===== src/rtl/atm_pkg.sv =====
// Shared types and constants for the ATM authentication front-end.
// Optional inactivity abort is enabled by defining ATM_TIMEOUT_EN.
package atm_pkg;

  typedef enum logic [1:0] {
    S_IDLE,
    S_COLLECT,
    S_CHECK,
    S_GRANTED
  } state_t;

  localparam logic [3:0] KEY_CLEAR = 4'hA;
  localparam logic [3:0] KEY_ENTER = 4'hB;
  localparam int         CARD_W    = 8;

  // Width of a counter that must hold 0..n inclusive.
  function automatic int cnt_w(input int n);
    return $clog2(n + 1);
  endfunction

endpackage


===== src/rtl/atm_pin_shift_reg.sv =====
// BCD PIN digit shifter with saturating digit count and reference compare.
// Part of atm_auth_unit (optional ATM_TIMEOUT_EN lives in the top).
module atm_pin_shift_reg
  import atm_pkg::*;
#(
  parameter  int PIN_DIGITS = 4,
  localparam int CW = cnt_w(PIN_DIGITS),
  localparam int BW = 4 * PIN_DIGITS
) (
  input  logic          clk,
  input  logic          rst,
  input  logic          clr,
  input  logic          push,
  input  logic [3:0]    digit,
  input  logic [BW-1:0] ref_pin,
  output logic [CW-1:0] cnt,
  output logic          match
);

  logic [BW-1:0] pin_q;
  logic          full;

  assign full  = (cnt == CW'(PIN_DIGITS));
  assign match = (pin_q == ref_pin);

  always_ff @(posedge clk or posedge rst) begin
    if (rst) begin
      pin_q <= '0;
      cnt   <= '0;
    end else begin
      unique case (1'b1)
        clr: begin
          pin_q <= '0;
          cnt   <= '0;
        end
        push && !full: begin
          pin_q <= {pin_q[BW-5:0], digit};
          cnt   <= cnt + CW'(1);
        end
        default: ;
      endcase
    end
  end

endmodule


===== src/rtl/atm_auth_unit.sv =====
// Card/PIN authentication stage ahead of the ATM session FSM.
// Define ATM_TIMEOUT_EN to abort a session idle in COLLECT.
module atm_auth_unit
  import atm_pkg::*;
#(
  parameter  int PIN_DIGITS  = 4,
  parameter  int MAX_TRIES   = 3,
  parameter  int TIMEOUT_CYC = 20,
  localparam int CW = cnt_w(PIN_DIGITS),
  localparam int TW = cnt_w(MAX_TRIES)
) (
  input  logic                    clk,
  input  logic                    rst,
  input  logic                    card_in,
  input  logic [CARD_W-1:0]       card_no,
  input  logic                    key_valid,
  input  logic [3:0]              key_code,
  input  logic [4*PIN_DIGITS-1:0] ref_pin,
  input  logic                    session_end,
  output logic                    auth_ok,
  output logic [CARD_W-1:0]       card_id,
  output logic [CW-1:0]           digit_cnt,
  output logic [TW-1:0]           tries_left,
  output logic                    bad_pin,
  output logic                    card_retain,
  output logic                    timeout
);

  state_t state;
  logic   match;
  logic   to_fire;
  logic   is_digit;
  logic   card_ok;
  logic   buf_clr;
  logic   buf_push;

  assign is_digit = (key_code <= 4'd9);
  assign card_ok  = card_in && (card_no != '0);

  assign buf_push = (state == S_COLLECT) && key_valid && is_digit;
  assign buf_clr  = ((state == S_IDLE) && card_ok)
                 || ((state == S_COLLECT) && key_valid
                     && (key_code == KEY_CLEAR))
                 || ((state == S_CHECK) && !match)
                 || ((state == S_GRANTED) && session_end)
                 || to_fire;

  atm_pin_shift_reg #(
    .PIN_DIGITS(PIN_DIGITS)
  ) u_pin (
    .clk    (clk),
    .rst    (rst),
    .clr    (buf_clr),
    .push   (buf_push),
    .digit  (key_code),
    .ref_pin(ref_pin),
    .cnt    (digit_cnt),
    .match  (match)
  );

`ifdef ATM_TIMEOUT_EN
  localparam int IW = cnt_w(TIMEOUT_CYC);
  logic [IW-1:0] idle_cnt;

  // A key in the expiry cycle wins over the abort.
  assign to_fire = (state == S_COLLECT) && !key_valid
                && (idle_cnt == IW'(TIMEOUT_CYC - 1));

  always_ff @(posedge clk or posedge rst) begin
    if (rst) begin
      idle_cnt <= '0;
      timeout  <= 1'b0;
    end else begin
      timeout <= to_fire;
      if (state != S_COLLECT || key_valid || to_fire)
        idle_cnt <= '0;
      else
        idle_cnt <= idle_cnt + IW'(1);
    end
  end
`else
  assign to_fire = 1'b0;
  assign timeout = 1'b0;
`endif

  always_ff @(posedge clk or posedge rst) begin
    if (rst) begin
      state       <= S_IDLE;
      auth_ok     <= 1'b0;
      card_id     <= '0;
      tries_left  <= TW'(MAX_TRIES);
      bad_pin     <= 1'b0;
      card_retain <= 1'b0;
    end else begin
      bad_pin     <= 1'b0;
      card_retain <= 1'b0;
      unique case (state)
        S_IDLE: begin
          if (card_ok) begin
            card_id    <= card_no;
            tries_left <= TW'(MAX_TRIES);
            state      <= S_COLLECT;
          end
        end
        S_COLLECT: begin
          if (to_fire) begin
            card_id <= '0;
            state   <= S_IDLE;
          end else if (key_valid && key_code == KEY_ENTER
                       && digit_cnt == CW'(PIN_DIGITS)) begin
            state <= S_CHECK;
          end
        end
        S_CHECK: begin
          if (match) begin
            state <= S_GRANTED;
          end else if (tries_left > TW'(1)) begin
            tries_left <= tries_left - TW'(1);
            bad_pin    <= 1'b1;
            state      <= S_COLLECT;
          end else begin
            tries_left  <= '0;
            card_retain <= 1'b1;
            card_id     <= '0;
            state       <= S_IDLE;
          end
        end
        S_GRANTED: begin
          if (session_end) begin
            auth_ok <= 1'b0;
            card_id <= '0;
            state   <= S_IDLE;
          end else begin
            auth_ok <= 1'b1;
          end
        end
        default: state <= S_IDLE;
      endcase
    end
  end

endmodule


===== config.mk =====
export PLATFORM = ihp-sg13g2
export DESIGN_NAME = atm_auth_unit
export DESIGN_NICKNAME = d
export VERILOG_FILES = /design/src/rtl/atm_pkg.sv /design/src/rtl/atm_pin_shift_reg.sv /design/src/rtl/atm_auth_unit.sv
export SDC_FILE = /design/constraint.sdc
export NUM_CORES = 1
export LEC_CHECK = 0
export BUFFER_PORTS_ARGS = -buffer_cell sg13g2_buf_2
export CORE_UTILIZATION = 48
export CTS_CLUSTER_DIAMETER = 200
export DETAILED_ROUTE_END_ITERATION = 8
export MAX_ROUTING_LAYER = Metal4
export PLACE_DENSITY = 0.77
export SLEW_MARGIN = 20
export SYNTH_ARGS = -nofsm -noshare
export SYNTH_HDL_FRONTEND = slang
export SYNTH_SLANG_ARGS = --single-unit

===== constraint.sdc =====
create_clock -name clk -period 1.4 [get_ports clk]
set_clock_uncertainty 0.15 [all_clocks]
set_input_delay 0.07 -clock clk [delete_from_list [all_inputs] [get_ports clk]]
set_output_delay 0.07 -clock clk [all_outputs]
set_load 0.01 [all_outputs]

; After elaboration in Yosys (flattened, before gate mapping)
; Cells that the tools add are included.
[totals]
register_bits = 34
latch_bits = 0
mem_bits_rw = 0
romBits = 0
input_bits = 33
out_inout_bits = 17
elab_cells = 71
n_memories = 0
[op_classes]
add_sub_neg = 2
mul = 0
n_div = 0
n_lt_le_gt_ge = 2
eq_ne = 12
shift = 0
muxes = 24
bitwise_logic = 1
n_reduce_logical = 22
[ops]
columns = operator, n
row1 = $mux 8, 4
row2 = $pmux 16 s2, 1
row3 = $pmux 8 s3, 1
row4 = $eq 16x16->1, 1
row5 = $mux 2, 7
row6 = $logic_and 1x1->1, 10
row7 = $eq 4x4->1 const B, 2
row8 = $mux 1, 8
row9 = $ne 2x2->1 const B, 4
row10 = $pmux 2 s4, 1
row11 = $reduce_bool 8->1, 1
row12 = $pmux 3 s2, 1
row13 = $reduce_and 3->1, 2
row14 = $reduce_and 5->1, 1
row15 = $eq 2x2->1 const B, 2
row16 = $le 4x4->1 const B, 1
row17 = $pmux 2 s2, 1
row18 = $reduce_bool 2->1, 2
row19 = $add 3x1->3 const B, 1
row20 = $eq 3x3->1 const B, 1
row21 = $logic_or 1x1->1, 3
row22 = $eq 2x1->1 const B, 1
row23 = $gt 2x1->1 const B, 1
row24 = $logic_not 1->1, 2
row25 = 4 further kinds, 4

; Longest topological paths before layout
; Gate-level depths: netlist of run 1.
[logic_depth]
depth_word = 7
ltp_mapped = 9
ltp_nobuf = 5

; Hierarchy
; From an unflattened synthesis of run 1, not the netlist that was laid out.
[hier_totals]
hier_cells = 193
hier_area_um2 = 3418.0
[modules_own_cells]
columns = mod, instances, cells_each, area_each_um2, seq_area_each_um2
row1 = atm_pin_shift_reg, 1, 92, 1894.2, 930.8
row2 = atm_auth_unit, 1, 101, 1523.8, 734.8

; Worst setup path before layout of run 1
; Ideal clock, no wire load.
[synth_path]
kind = flip-flop to flip-flop
startpoint = reg u_pin.pin_q[10]
endpoint = reg u_pin.cnt[1]
setup_time_ns = 0.117
arrival_ns = 1.100
t_required_ns = 1.133
slack_ns = 0.033
path_stages_with_launch = 8
path_buffers = 2
synth_period_minus_slack_ns = 1.367
path_cell_list = dfrbpq_1 xor2_1 nor4_2 nand4_1 a221oi_1 buf_4 buf_8 a21o_1
[synth_via]
elab_chain_cells = 6
elab_cells_between_ends = 7
cone_classes = eq/ne: 1 / mux: 1 / reduce/logical: 5
[synth_rtl]
columns = element, line_no
row1 = "start, declared", atm_pin_shift_reg.sv:20  ; logic [BW-1:0] pin_q;
row2 = "start signal, assigned", atm_pin_shift_reg.sv:37  ; pin_q <= {pin_q[BW-5:0], digit};
row3 = $eq 16x16->1 (*), atm_pin_shift_reg.sv:24  ; assign match = (pin_q == ref_pin);
row4 = $logic_not 1->1 (*), atm_auth_unit.sv:44  ; || ((state == S_CHECK) && !match)
row5 = $logic_and 1x1->1 (*), atm_auth_unit.sv:44
row6 = $logic_or 1x1->1 (*), atm_auth_unit.sv:44
row7 = $logic_or 1x1->1 (*), atm_auth_unit.sv:45  ; || ((state == S_GRANTED) && session_end)
row8 = $pmux 3 s2 or $reduce_bool 2->1 (tied branches), n/a
row9 = "end signal, assigned", atm_pin_shift_reg.sv:38  ; cnt <= cnt + CW'(1);
row10 = "end, declared", atm_pin_shift_reg.sv:16  ; output logic [CW-1:0] cnt,
; Every way passes the cells marked *; elsewhere a longest branch is shown, timed or not.
; A chain may end at the register's enable or synchronous reset.

; Final worst setup path of run 1
[layout_path]
startpoint = reg u_pin.pin_q[7]
endpoint = reg u_pin.pin_q[2]
[layout_via]
elab_chain_cells = 6
elab_cells_between_ends = 7
cone_classes = eq/ne: 1 / mux: 1 / reduce/logical: 5
[layout_rtl]
columns = element, line_no
row1 = $eq 16x16->1 (*), atm_pin_shift_reg.sv:24
row2 = $logic_not 1->1 (*), atm_auth_unit.sv:44
row3 = $logic_and 1x1->1 (*), atm_auth_unit.sv:44
row4 = $logic_or 1x1->1 (*), atm_auth_unit.sv:44
row5 = $logic_or 1x1->1 (*), atm_auth_unit.sv:45
row6 = $pmux 16 s2 or $reduce_bool 2->1 (tied branches), n/a
; Marks and branches as above.

==> run summary, run 1 <==
Min cycle time layout - 1.423 ns
Worst r2r src - u_pin.pin_q[7]
Fin crit share - 101.7%
RePlAce Congestion - 0.6243
Syn nets - 212
CTS tree - built
Critical Path Source - u_pin.pin_q[7]
Avg Inst Size Synth - 18.23 µm²
Power Total - 0.003541 W
Setup ws final - -0.02336 ns
Sequential share of the synthesized area - 51.06%
Layout overhead on the synthesized area - 31.20%
Global-route wire length before repair - 10560 µm
Leak - 167.0 nW
Synth unique cells - 29
CP Launch Type - flip-flop
Hold Violations, Final - 0
Core ar. - 6516 µm²
Main flop type after synthesis - dfrbpq_1
Initial antenna violation count - 0
Number of global-route vias before repair - 1700
# diodes - 0
Root Driver - buf_4
Warnings from Yosys - 1
Initial Util - 50.07%
TritonCTS Buffers - 9
Aggregate global-route resource usage - 9.617%
Well Taps - 0
DRC - 0
Die ar. - 13790 µm²
Detailed placement HPWL - 5077 µm
Worst skew pair latency - 0.23 ns
Worst Tran Pin Value - 0.3074 ns
Final antenna-violating net count - 0
WL final - 6506 µm
Worst hold slack - 0.03267 ns
Synth Cell Area - 3262 µm²
Post-Synthesis Cells - 179
Total grt overflow - 0
Clk slew on worst S/H paths - 0.04 ns
I/O pin cnt - 50
HP Start - key_valid
DR pass1 iterations - 4
Max VDD drop - 0.005656 V
Die extent in y - 117.4 µm
WHS Endpoint - u_pin.cnt[1]
Final setup fails - 18
Failing checks - negative setup slack
R2R Path End - u_pin.pin_q[2]
Max_cap viols - 0
Reg2reg setup slack - -0.02 ns
Final net count - 313
Longest Clk Path Bufs - 2
Critical path peak fanout - 8
H-Tree Level Count - 3
Status - complete, but fails checks
Chip width - 117.4 µm
Initial DRC Count - 147
Layout cell share with drive strength beyond 1 - 24.30%
Per-cell routed wire length - 22.91 µm
RSZ-0062 raised after global routing - true
Data arrival, critical path - 1.39 ns
Pwr per Cell Area - 827.3 nW/µm²
CTS sink cnt - 34
Top achievable clock speed - 702.6 MHz
Pins Over Slew Limit - 0
Via density - 5.518
Rows - 21
Worst reg2reg path depth - 7
CP endpoint kind - flip-flop
Synth Register Bits - 34
Total number of vias - 1567
Req. time, crit path - 1.36 ns
Crit path kind - reg -> reg
Max-fanout violation count - 0
Largest net degree at the start of global routing - 9
Normalized max-slew margin - 87.74%
Port buffer count - 48
Number of cells on the worst hold path - 5
Worst hold-check path type - in -> reg
==> sequential cells by signal, summed over array words and instances (netlist names) <==
signal / count
bad_pin: 1
u_pin.cnt: 3
u_pin.pin_q: 16
state: 2
auth_ok: 1
tries_left: 2
card_retain: 1
card_id: 8
==> report_power, final <==
part | switching (W) | internal (W)
registers | 0.000162 | 0.00186
clock network | 0.000233 | 0.000248
logic | 0.000475 | 0.000567
==> metal layers <==
layer / share of wire, % / wire, µm / GRT usage, %
Metal5: 0 / 0 / -
Metal4: 1.1 / 71 / 0
Metal2: 54 / 3531 / 17.50
Metal3: 45 / 2903 / 10.92
==> what timing repair did <==
action	4_1_cts	5_1_grt
setup buffers	4	1
gates resized for setup	3	0
pin swaps	14	3
hold endpoints to repair	16	0
endpoints found under the setup margin	16	20
hold buffers	15	0
==> synthesized netlist by cell type (4+ instances only) <==
| cell | number | share of area, % |
|---|---|---|
| dfrbpq_1 | 34 | 51 |
| a21o_1 | 21 | 8.2 |
| and2_1 | 21 | 5.8 |
| xor2_1 | 16 | 7.1 |
| nand2_1 | 13 | 2.9 |
| o21ai_1 | 12 | 3.3 |
| a22oi_1 | 9 | 3.0 |
| buf_1 | 6 | 1.3 |
| inv_1 | 6 | 1.0 |
| a21oi_1 | 4 | 1.1 |
| nor4_2 | 4 | 2.7 |
==> cells in the final DEF, fill, tap and decap left out <==
cell type and n:
a221oi_1 3, nand4_1 2, and4_1 1, nor4_1 2, xor2_1 16, a22oi_1 9, buf_1 33, buf_2 49
a21o_1 21, dfrbpq_2 3, and2_2 1, nor4_2 4, buf_4 9, mux2_1 2, dfrbpq_1 31, dlygate4sd3_1 15
a21oi_1 4, nand3_1 2, nor2_1 3, or2_1 3, nor3_1 1, and2_1 21, inv_1 12, nand2b_1 3
o21ai_1 12, tielo 1, nor2_2 1, nor2b_1 3, buf_8 2, nand3b_1 2, nand2_1 13
==> cell type report <==
| class | instances | area [µm²] |
|---|---|---|
| clock buffers | 9 | 130.6 |
| clock inverters | 6 | 32.66 |
| fillers | 331 | 2235 |
| inverters | 6 | 32.66 |
| multi-input cells | 129 | 1430 |
| flip-flops and latches | 34 | 1671 |
| tie cells | 1 | 7.258 |
| repair buffers | 99 | 976.1 |
==> critical path: stages (launching register included) <==
cell and delay [ns]:
dfrbpq_2 0.19, xor2_1 0.10, nor4_2 0.19, nand4_1 0.16, a221oi_1 0.16, buf_2 0.15, buf_8 0.10, a21o_1 0.10
==> worst max path at each step <==
| stage | cells after the start | end |
|---|---|---|
| global route | 7 | u_pin.cnt[2] |
| floorplan | 7 | u_pin.cnt[1] |
| global placement | 7 | u_pin.cnt[1] |
| CTS | 7 | u_pin.cnt[1] |
| finish | 7 | u_pin.pin_q[2] |
| detailed placement | 7 | u_pin.cnt[1] |
==> cells by family (layout without fill, tap and decap cells) <==
logic type | after synthesis | after routing | synth area share [%]
XOR/XNOR | 16 | 16 | 7.120
other | 1 | 1 | 0.2225
flip-flops | 34 | 34 | 51.06
multiplexers | 2 | 2 | 1.112
AND/OR/NAND/NOR | 62 | 62 | 18.63
AO/OA/AOI/OAI | 49 | 49 | 16.95
buffers and inverters | 15 | 120 | 4.895
==> per-stage QoR <==
step	area, µm²	TNS (ns)	utilization (%)	cells	setup WS (ns)
5_1_grt	4280	-1.708	65.69	284	-0.1065
6_report	4280	-0.2682	65.69	284	-0.02336
3_3_place_gp	3845	-0.2356	59.01	251	-0.01864
3_5_place_dp	3845	-0.5747	59.01	251	-0.04480
4_1_cts	4287	-0.1174	65.80	285	-0.01570
2_1_floorplan	3262	0	-	179	0.03334
(Power assumes the default switching activity.)
==> inputs of run 2 (changes only) <==
--- a/config.mk
+++ b/config.mk
@@ -6,11 +6,12 @@
 export NUM_CORES = 1
 export LEC_CHECK = 0
 export BUFFER_PORTS_ARGS = -buffer_cell sg13g2_buf_2
-export CORE_UTILIZATION = 48
+export CORE_UTILIZATION = 55
 export CTS_CLUSTER_DIAMETER = 200
 export DETAILED_ROUTE_END_ITERATION = 8
 export MAX_ROUTING_LAYER = Metal4
-export PLACE_DENSITY = 0.77
+export PLACE_DENSITY = 0.83
+export SKIP_LAST_GASP = 1
 export SLEW_MARGIN = 20
 export SYNTH_ARGS = -nofsm -noshare
 export SYNTH_HDL_FRONTEND = slang
==> constraint.sdc (replaced) <==
create_clock -name clk -period 1.7 [get_ports clk]
set_clock_uncertainty 0.15 [all_clocks]
set_input_delay 0.085 -clock clk [delete_from_list [all_inputs] [get_ports clk]]
set_output_delay 0.085 -clock clk [all_outputs]
set_load 0.01 [all_outputs]
==> run summary, run 2 (synthesis results as in run 1) <==
Global-route wire length before repair - 10230 µm (was 10560 µm)
Most common cell after layout, fill and taps aside - buf_2 (unchanged)
Worst hold-check path type - in -> reg (unchanged)
Number of cells on the worst hold path - 5 (unchanged)
Pins Over Slew Limit - 0 (unchanged)
Routed wl Metal4 - 62 µm (was 71 µm)
Min cycle time layout - 1.596 ns (was 1.423 ns)
Top achievable clock speed - 626.4 MHz (was 702.6 MHz)
Via density - 5.737 (was 5.518)
Critical path's slowest cell - dfrbpq_1 (was dfrbpq_2)
Final setup fails - 0 (was 18)
Internal power - 0.002113 W (was 0.002671 W)
Worst path cell trace - xor2_1 > nor4_2 > nand4_1 > a221oi_1 > buf_1 > buf_2 > a21o_1 (was xor2_1 > nor4_2 > nand4_1 > a221oi_1 > buf_2 > buf_8 > a21o_1)
CP endpoint kind - flip-flop (unchanged)
Chip width - 112.0 µm (was 117.4 µm)
Status - complete, no violations (was complete, but fails checks)
Gate power share - 25.4% (was 29.4%)
CTS sink cnt - 34 (unchanged)
Root Driver - buf_4 (unchanged)
Crit path buf inv count - 2 (unchanged)
Max-fanout violation count - 0 (unchanged)
Detailed placement HPWL - 4770 µm (was 5077 µm)
Crit path kind - reg -> reg (unchanged)
CTS tree - built (unchanged)
HP Start - key_valid (unchanged)
Reg2reg setup slack - 0.10 ns (was -0.02 ns)
Metal2 WL - 3461 µm (was 3531 µm)
Largest register by flop count - u_pin.pin_q (unchanged)
Worst skew pair latency - 0.22 ns (was 0.23 ns)
Rows - 20 (was 21)
Number of global-route vias before repair - 1665 (was 1700)
Initial antenna violation count - 0 (unchanged)
Core ar. - 5770 µm² (was 6516 µm²)
Largest regs - u_pin.pin_q: 16 flops, card_id: 8 flops, u_pin.cnt: 3 flops (unchanged)
Initial Util - 56.54% (was 50.07%)
Per-cell routed wire length - 23.68 µm (was 22.91 µm)
Normalized max-slew margin - 85.90% (was 87.74%)
DR pass1 iterations - 4 (unchanged)
CP Launch Type - flip-flop (unchanged)
Most frequent cells in the layout - buf_2 (51), dfrbpq_1 (34), a21o_1 (21), and2_1 (21) (was buf_2 (49), buf_1 (33), dfrbpq_1 (31))
Longest Clk Path Bufs - 2 (unchanged)
Aggregate global-route resource usage - 10.27% (was 9.617%)
Fin crit share - 93.90% (was 101.7%)
Final antenna-violating net count - 0 (unchanged)
Data arrival, critical path - 1.55 ns (was 1.39 ns)
TritonCTS Buffers - 9 (unchanged)
Die ar. - 12550 µm² (was 13790 µm²)
Largest net degree at the start of global routing - 9 (unchanged)
Final net count - 295 (was 313)
Sequential share of power - 60.3% (was 57.0%)
Max_cap viols - 0 (unchanged)
Hold Violations, Final - 0 (unchanged)
Max incr delay on CP - 0.22 ns (was 0.19 ns)
Critical path peak fanout - 8 (unchanged)
Well Taps - 0 (unchanged)
Top Family by Delay on Critical Path - simple AND/OR/NAND/NOR gates (unchanged)
Max FFs per register - 16 (unchanged)
Worst Tran Pin Value - 0.3535 ns (was 0.3074 ns)
Filler cells - 260 (was 331)
# diodes - 0 (unchanged)
Initial DRC Count - 101 (was 147)
R2R Path End - u_pin.pin_q[8] (was u_pin.pin_q[2])
Total number of vias - 1526 (was 1567)
WHS Endpoint - u_pin.cnt[1] (unchanged)
Max VDD drop - 0.006027 V (was 0.005656 V)
Switching power - 0.0007072 W (was 0.0008701 W)
Clk network pwr share - 14.3% (was 13.6%)
Port buffer count - 48 (unchanged)
Layout cell share with drive strength beyond 1 - 24.81% (was 24.30%)
WL final - 6300 µm (was 6506 µm)
Post-CTS Resized - 0 (was 3)
Clk slew on worst S/H paths - 0.04 ns (about the same)
H-Tree Level Count - 3 (unchanged)
Pwr per Cell Area - 687.0 nW/µm² (was 827.3 nW/µm²)
Power Total - 0.002821 W (was 0.003541 W)
Worst reg2reg path depth - 7 (unchanged)
Die extent in y - 112.0 µm (was 117.4 µm)
Worst r2r src - u_pin.pin_q[2] (was u_pin.pin_q[7])
Routed wl Metal3 - 2776 µm (was 2903 µm)
I/O pin cnt - 50 (unchanged)
Req. time, crit path - 1.65 ns (was 1.36 ns)
DRC - 0 (unchanged)
Total grt overflow - 0 (unchanged)
Leak - 133.6 nW (was 167.0 nW)
Worst hold slack - 0.05338 ns (was 0.03267 ns)
Layout overhead on the synthesized area - 25.86% (was 31.20%)
RePlAce Congestion - 0.6247 (was 0.6243)
Switching share of power - 25.07% (was 24.57%)
run 2: cell types whose count changed in the layout (fill, tap and decap cells not counted), sizes merged:
cell,before,now
dlygate4sd3,15,14
buf,93,76
run 2: worst min-delay path, stage by stage:
cell      delay [ns]
buf_2           0.06
nand3b_1        0.05
a21o_1          0.09
a21oi_1         0.04
a21o_1          0.07
run 2: area by class of cell:
cell class | count | area, µm² | share of cell area, %
flip-flops and latches | 34 | 1666 | 40.57
multi-input cells | 129 | 1430 | 34.82
clock buffers | 9 | 130.6 | 3.182
clock inverters | 6 | 32.66 | 0.7954
tie cells | 1 | 7.258 | 0.1768
inverters | 6 | 32.66 | 0.7954
repair buffers | 81 | 807.4 | 19.66
run 2: power by group through the flow:
stage                     registers (W)  logic [W]  clock network, W
final                           0.00170   0.000717          0.000404
after global routing            0.00173   0.000787          0.000447
after CTS                       0.00170   0.000714          0.000411
after detailed placement        0.00171   0.000680                 0
after global placement          0.00170   0.000663                 0
after floorplan                 0.00169   0.000494                 0
run 2: repair_timing:
| action | CTS | global route |
|---|---|---|
| setup buffers | 3 | 2 |
| pin swaps | 1 | 2 |
| setup endpoints to repair | 1 | 15 |
| endpoints found under the hold margin | 15 | 0 |
| hold buffers | 14 | 0 |
run 2: worst max-delay path by stage:
stage                         start              end  slack [ns]  depth (start not counted)
detailed placement  u_pin.pin_q[10]   u_pin.pin_q[8]        0.02                          6
global placement    u_pin.pin_q[10]  u_pin.pin_q[11]        0.09                          6
CTS                 u_pin.pin_q[10]   u_pin.pin_q[8]        0.11                          7
global route         u_pin.pin_q[2]   u_pin.pin_q[8]      -0.006                          7
floorplan           u_pin.pin_q[10]     u_pin.cnt[1]        0.33                          7
finish               u_pin.pin_q[2]   u_pin.pin_q[8]        0.10                          7
run 2: metrics by stage:
stage | worst slack, ns | cells | TNS, ns | instance area [µm²] | utilization [%]
6_report | 0.1036 | 266 | 0 | 4106 | 71.16
5_1_grt | -0.006386 | 266 | -0.02023 | 4106 | 71.16
4_1_cts | 0.1062 | 264 | 0 | 4091 | 70.91
3_5_place_dp | 0.01987 | 232 | 0 | 3678 | 63.74
3_3_place_gp | 0.08641 | 232 | 0 | 3678 | 63.74
2_1_floorplan | 0.3333 | 179 | 0 | 3262 | -
run 2: routing by layer:
metal   vias up  track usage (%)  part of all wire (%)
Metal1      819                -                     -
Metal2      691            18.72                    55
Metal3       16            11.63                    44
Metal4        0                0                  0.98
Metal5        -                -                     0
==> inputs of run 3 (changes only) <==
--- a/config.mk
+++ b/config.mk
@@ -7,12 +7,12 @@
 export LEC_CHECK = 0
 export BUFFER_PORTS_ARGS = -buffer_cell sg13g2_buf_2
 export CORE_UTILIZATION = 55
+export CTS_BUF_LIST = sg13g2_buf_8
 export CTS_CLUSTER_DIAMETER = 200
 export DETAILED_ROUTE_END_ITERATION = 8
 export MAX_ROUTING_LAYER = Metal4
 export PLACE_DENSITY = 0.83
 export SKIP_LAST_GASP = 1
-export SLEW_MARGIN = 20
 export SYNTH_ARGS = -nofsm -noshare
 export SYNTH_HDL_FRONTEND = slang
 export SYNTH_SLANG_ARGS = --single-unit
==> run summary, run 3 (synthesis results as in run 1) <==
Status - complete, no violations (unchanged)
Worst r2r src - u_pin.pin_q[2] (unchanged)
Total number of vias - 1512 (was 1526)
Die extent in y - 112.0 µm (unchanged)
Chip width - 112.0 µm (unchanged)
Longest Clk Path Bufs - 2 (unchanged)
Data arrival, critical path - 1.50 ns (was 1.55 ns)
CP endpoint kind - flip-flop (unchanged)
Global-route wire length before repair - 10220 µm (was 10230 µm)
Largest regs - u_pin.pin_q: 16 flops, card_id: 8 flops, u_pin.cnt: 3 flops (unchanged)
WL final - 6409 µm (was 6300 µm)
Aggregate global-route resource usage - 10.50% (was 10.27%)
Normalized max-slew margin - 86.27% (was 85.90%)
Top achievable clock speed - 626.5 MHz (was 626.4 MHz)
Pins Over Slew Limit - 0 (unchanged)
Die ar. - 12550 µm² (unchanged)
Number of global-route vias before repair - 1614 (was 1665)
CTS sink cnt - 34 (unchanged)
HP Start - key_code[0] (was key_valid)
H-Tree Level Count - 3 (unchanged)
RePlAce Congestion - 0.6247 (unchanged)
Crit path kind - in -> reg (was reg -> reg)
Max_cap viols - 0 (unchanged)
Max VDD drop - 0.004510 V (was 0.006027 V)
Layout cell share with drive strength beyond 1 - 25.48% (was 24.81%)
Port buffer count - 48 (unchanged)
Leak - 132.8 nW (was 133.6 nW)
Worst reg2reg path depth - 7 (unchanged)
Well Taps - 0 (unchanged)
Root Driver - buf_8 (was buf_4)
Hold Violations, Final - 0 (unchanged)
Total grt overflow - 0 (unchanged)
Reg2reg setup slack - 0.12 ns (was 0.10 ns)
Via density - 5.749 (was 5.737)
Rows - 20 (unchanged)
Fin crit share - 93.89% (was 93.90%)
Initial antenna violation count - 0 (unchanged)
CTS tree - built (unchanged)
Critical path's slowest cell - dlygate4sd3_1 (was dfrbpq_1)
Most common cell after layout, fill and taps aside - buf_2 (unchanged)
Worst hold-check path type - in -> reg (unchanged)
Most frequent cells in the layout - buf_2 (51), dfrbpq_1 (34), a21o_1 (21), and2_1 (21) (unchanged)
Filler cells - 261 (was 260)
Layout overhead on the synthesized area - 26.97% (was 25.86%)
Worst path cell trace - dlygate4sd3_1 > buf_2 > nor4_1 > nand2_2 > a21o_1 > a221oi_1 > buf_1 > buf_2 > a21o_1 (was xor2_1 > nor4_2 > nand4_1 > a221oi_1 > buf_1 > buf_2 > a21o_1)
Worst Tran Pin Value - 0.3442 ns (was 0.3535 ns)
Power Total - 0.003054 W (was 0.002821 W)
Max FFs per register - 16 (unchanged)
Critical path peak fanout - 8 (unchanged)
Largest register by flop count - u_pin.pin_q (unchanged)
Min cycle time layout - 1.596 ns (about the same)
# diodes - 0 (unchanged)
R2R Path End - u_pin.pin_q[8] (unchanged)
Per-cell routed wire length - 24.37 µm (was 23.68 µm)
Clk slew on worst S/H paths - 0.03 ns (was 0.04 ns)
Max-fanout violation count - 0 (unchanged)
Cell area after layout - 4142 µm² (was 4106 µm²)
I/O pin cnt - 50 (unchanged)
WHS Endpoint - u_pin.pin_q[0] (was u_pin.cnt[1])
Initial DRC Count - 92 (was 101)
Detailed placement HPWL - 4770 µm (unchanged)
Pwr per Cell Area - 737.2 nW/µm² (was 687.0 nW/µm²)
Max incr delay on CP - 0.36 ns (was 0.22 ns)
Final setup fails - 0 (unchanged)
Final antenna-violating net count - 0 (unchanged)
CP Launch Type - input pin (was flip-flop)
Number of cells on the worst hold path - 3 (was 5)
TritonCTS Buffers - 9 (unchanged)
Placed cell area - 3678 µm² (unchanged)
Core ar. - 5770 µm² (unchanged)
DR pass1 iterations - 4 (unchanged)
Initial Util - 56.54% (unchanged)
Final net count - 292 (was 295)
Largest net degree at the start of global routing - 9 (unchanged)
Worst skew pair latency - 0.17 ns (was 0.22 ns)
DRC - 0 (unchanged)
Req. time, crit path - 1.60 ns (was 1.65 ns)
Worst hold slack - 0.01283 ns (was 0.05338 ns)
[run 3: what timing repair did]
action | 4_1_cts | 5_1_grt
setup buffers | 3 | 2
endpoints found under the hold margin | 10 | 1
hold buffers | 10 | 1
setup endpoints to repair | 1 | 16
pin swaps | 1 | 1
resized for setup | 0 | 1
[run 3: final cells by class]
type,count,area [µm²],share of cell area [%]
clock inverters,6,32.66,0.7884
repair buffers,78,758.4,18.31
tie cells,1,7.258,0.1752
multi-input cells,129,1433,34.60
flip-flops and latches,34,1666,40.21
inverters,6,32.66,0.7884
clock buffers,9,212.3,5.125
[run 3: worst max path at each step]
stage | start | end | slack, ns | cells past startpoint
final | card_no[6] | u_pin.pin_q[8] | 0.10 | 9
after global placement | u_pin.pin_q[10] | u_pin.pin_q[11] | 0.09 | 6
after CTS | u_pin.pin_q[10] | u_pin.pin_q[8] | 0.11 | 7
after global routing | u_pin.pin_q[2] | u_pin.pin_q[8] | -0.00009 | 7
after floorplan | u_pin.pin_q[10] | u_pin.cnt[1] | 0.33 | 7
after detailed placement | u_pin.pin_q[10] | u_pin.pin_q[8] | 0.02 | 6
[run 3: worst max-delay path, delay by kind of cell]
| family | cells | cell delay, ns |
|---|---|---|
| and+or+nand+nor | 2 | 0.35 |
| buffers and inverters | 4 | 0.69 |
| AOI/OAI and AO/OA | 3 | 0.37 |
[run 3: per-layer routing]
metal / routed length, µm / GRT usage, % / up-vias
Metal1: - / - / 813
Metal2: 3512 / 19.81 / 675
Metal3: 2809 / 11.40 / 24
Metal4: 87 / 0 / 0
Metal5: 0 / - / -
[run 3: report_power, final]
group,switching [W],internal [W],total [W]
clock network,0.000237,0.000399,0.000636
registers,0.000181,0.00153,0.00171
logic,0.000328,0.000382,0.000710
total,0.000746,0.00231,0.00305
[run 3: per-stage QoR]
stage	worst slack [ns]	util, %	setup TNS (ns)	instances
CTS	0.1065	71.20	0	260
finish	0.1039	71.79	0	263
floorplan	0.3333	-	0	179
global placement	0.08641	63.74	0	232
detailed placement	0.01987	63.74	0	232
global route	-0.00008793	71.79	-0.00008793	263
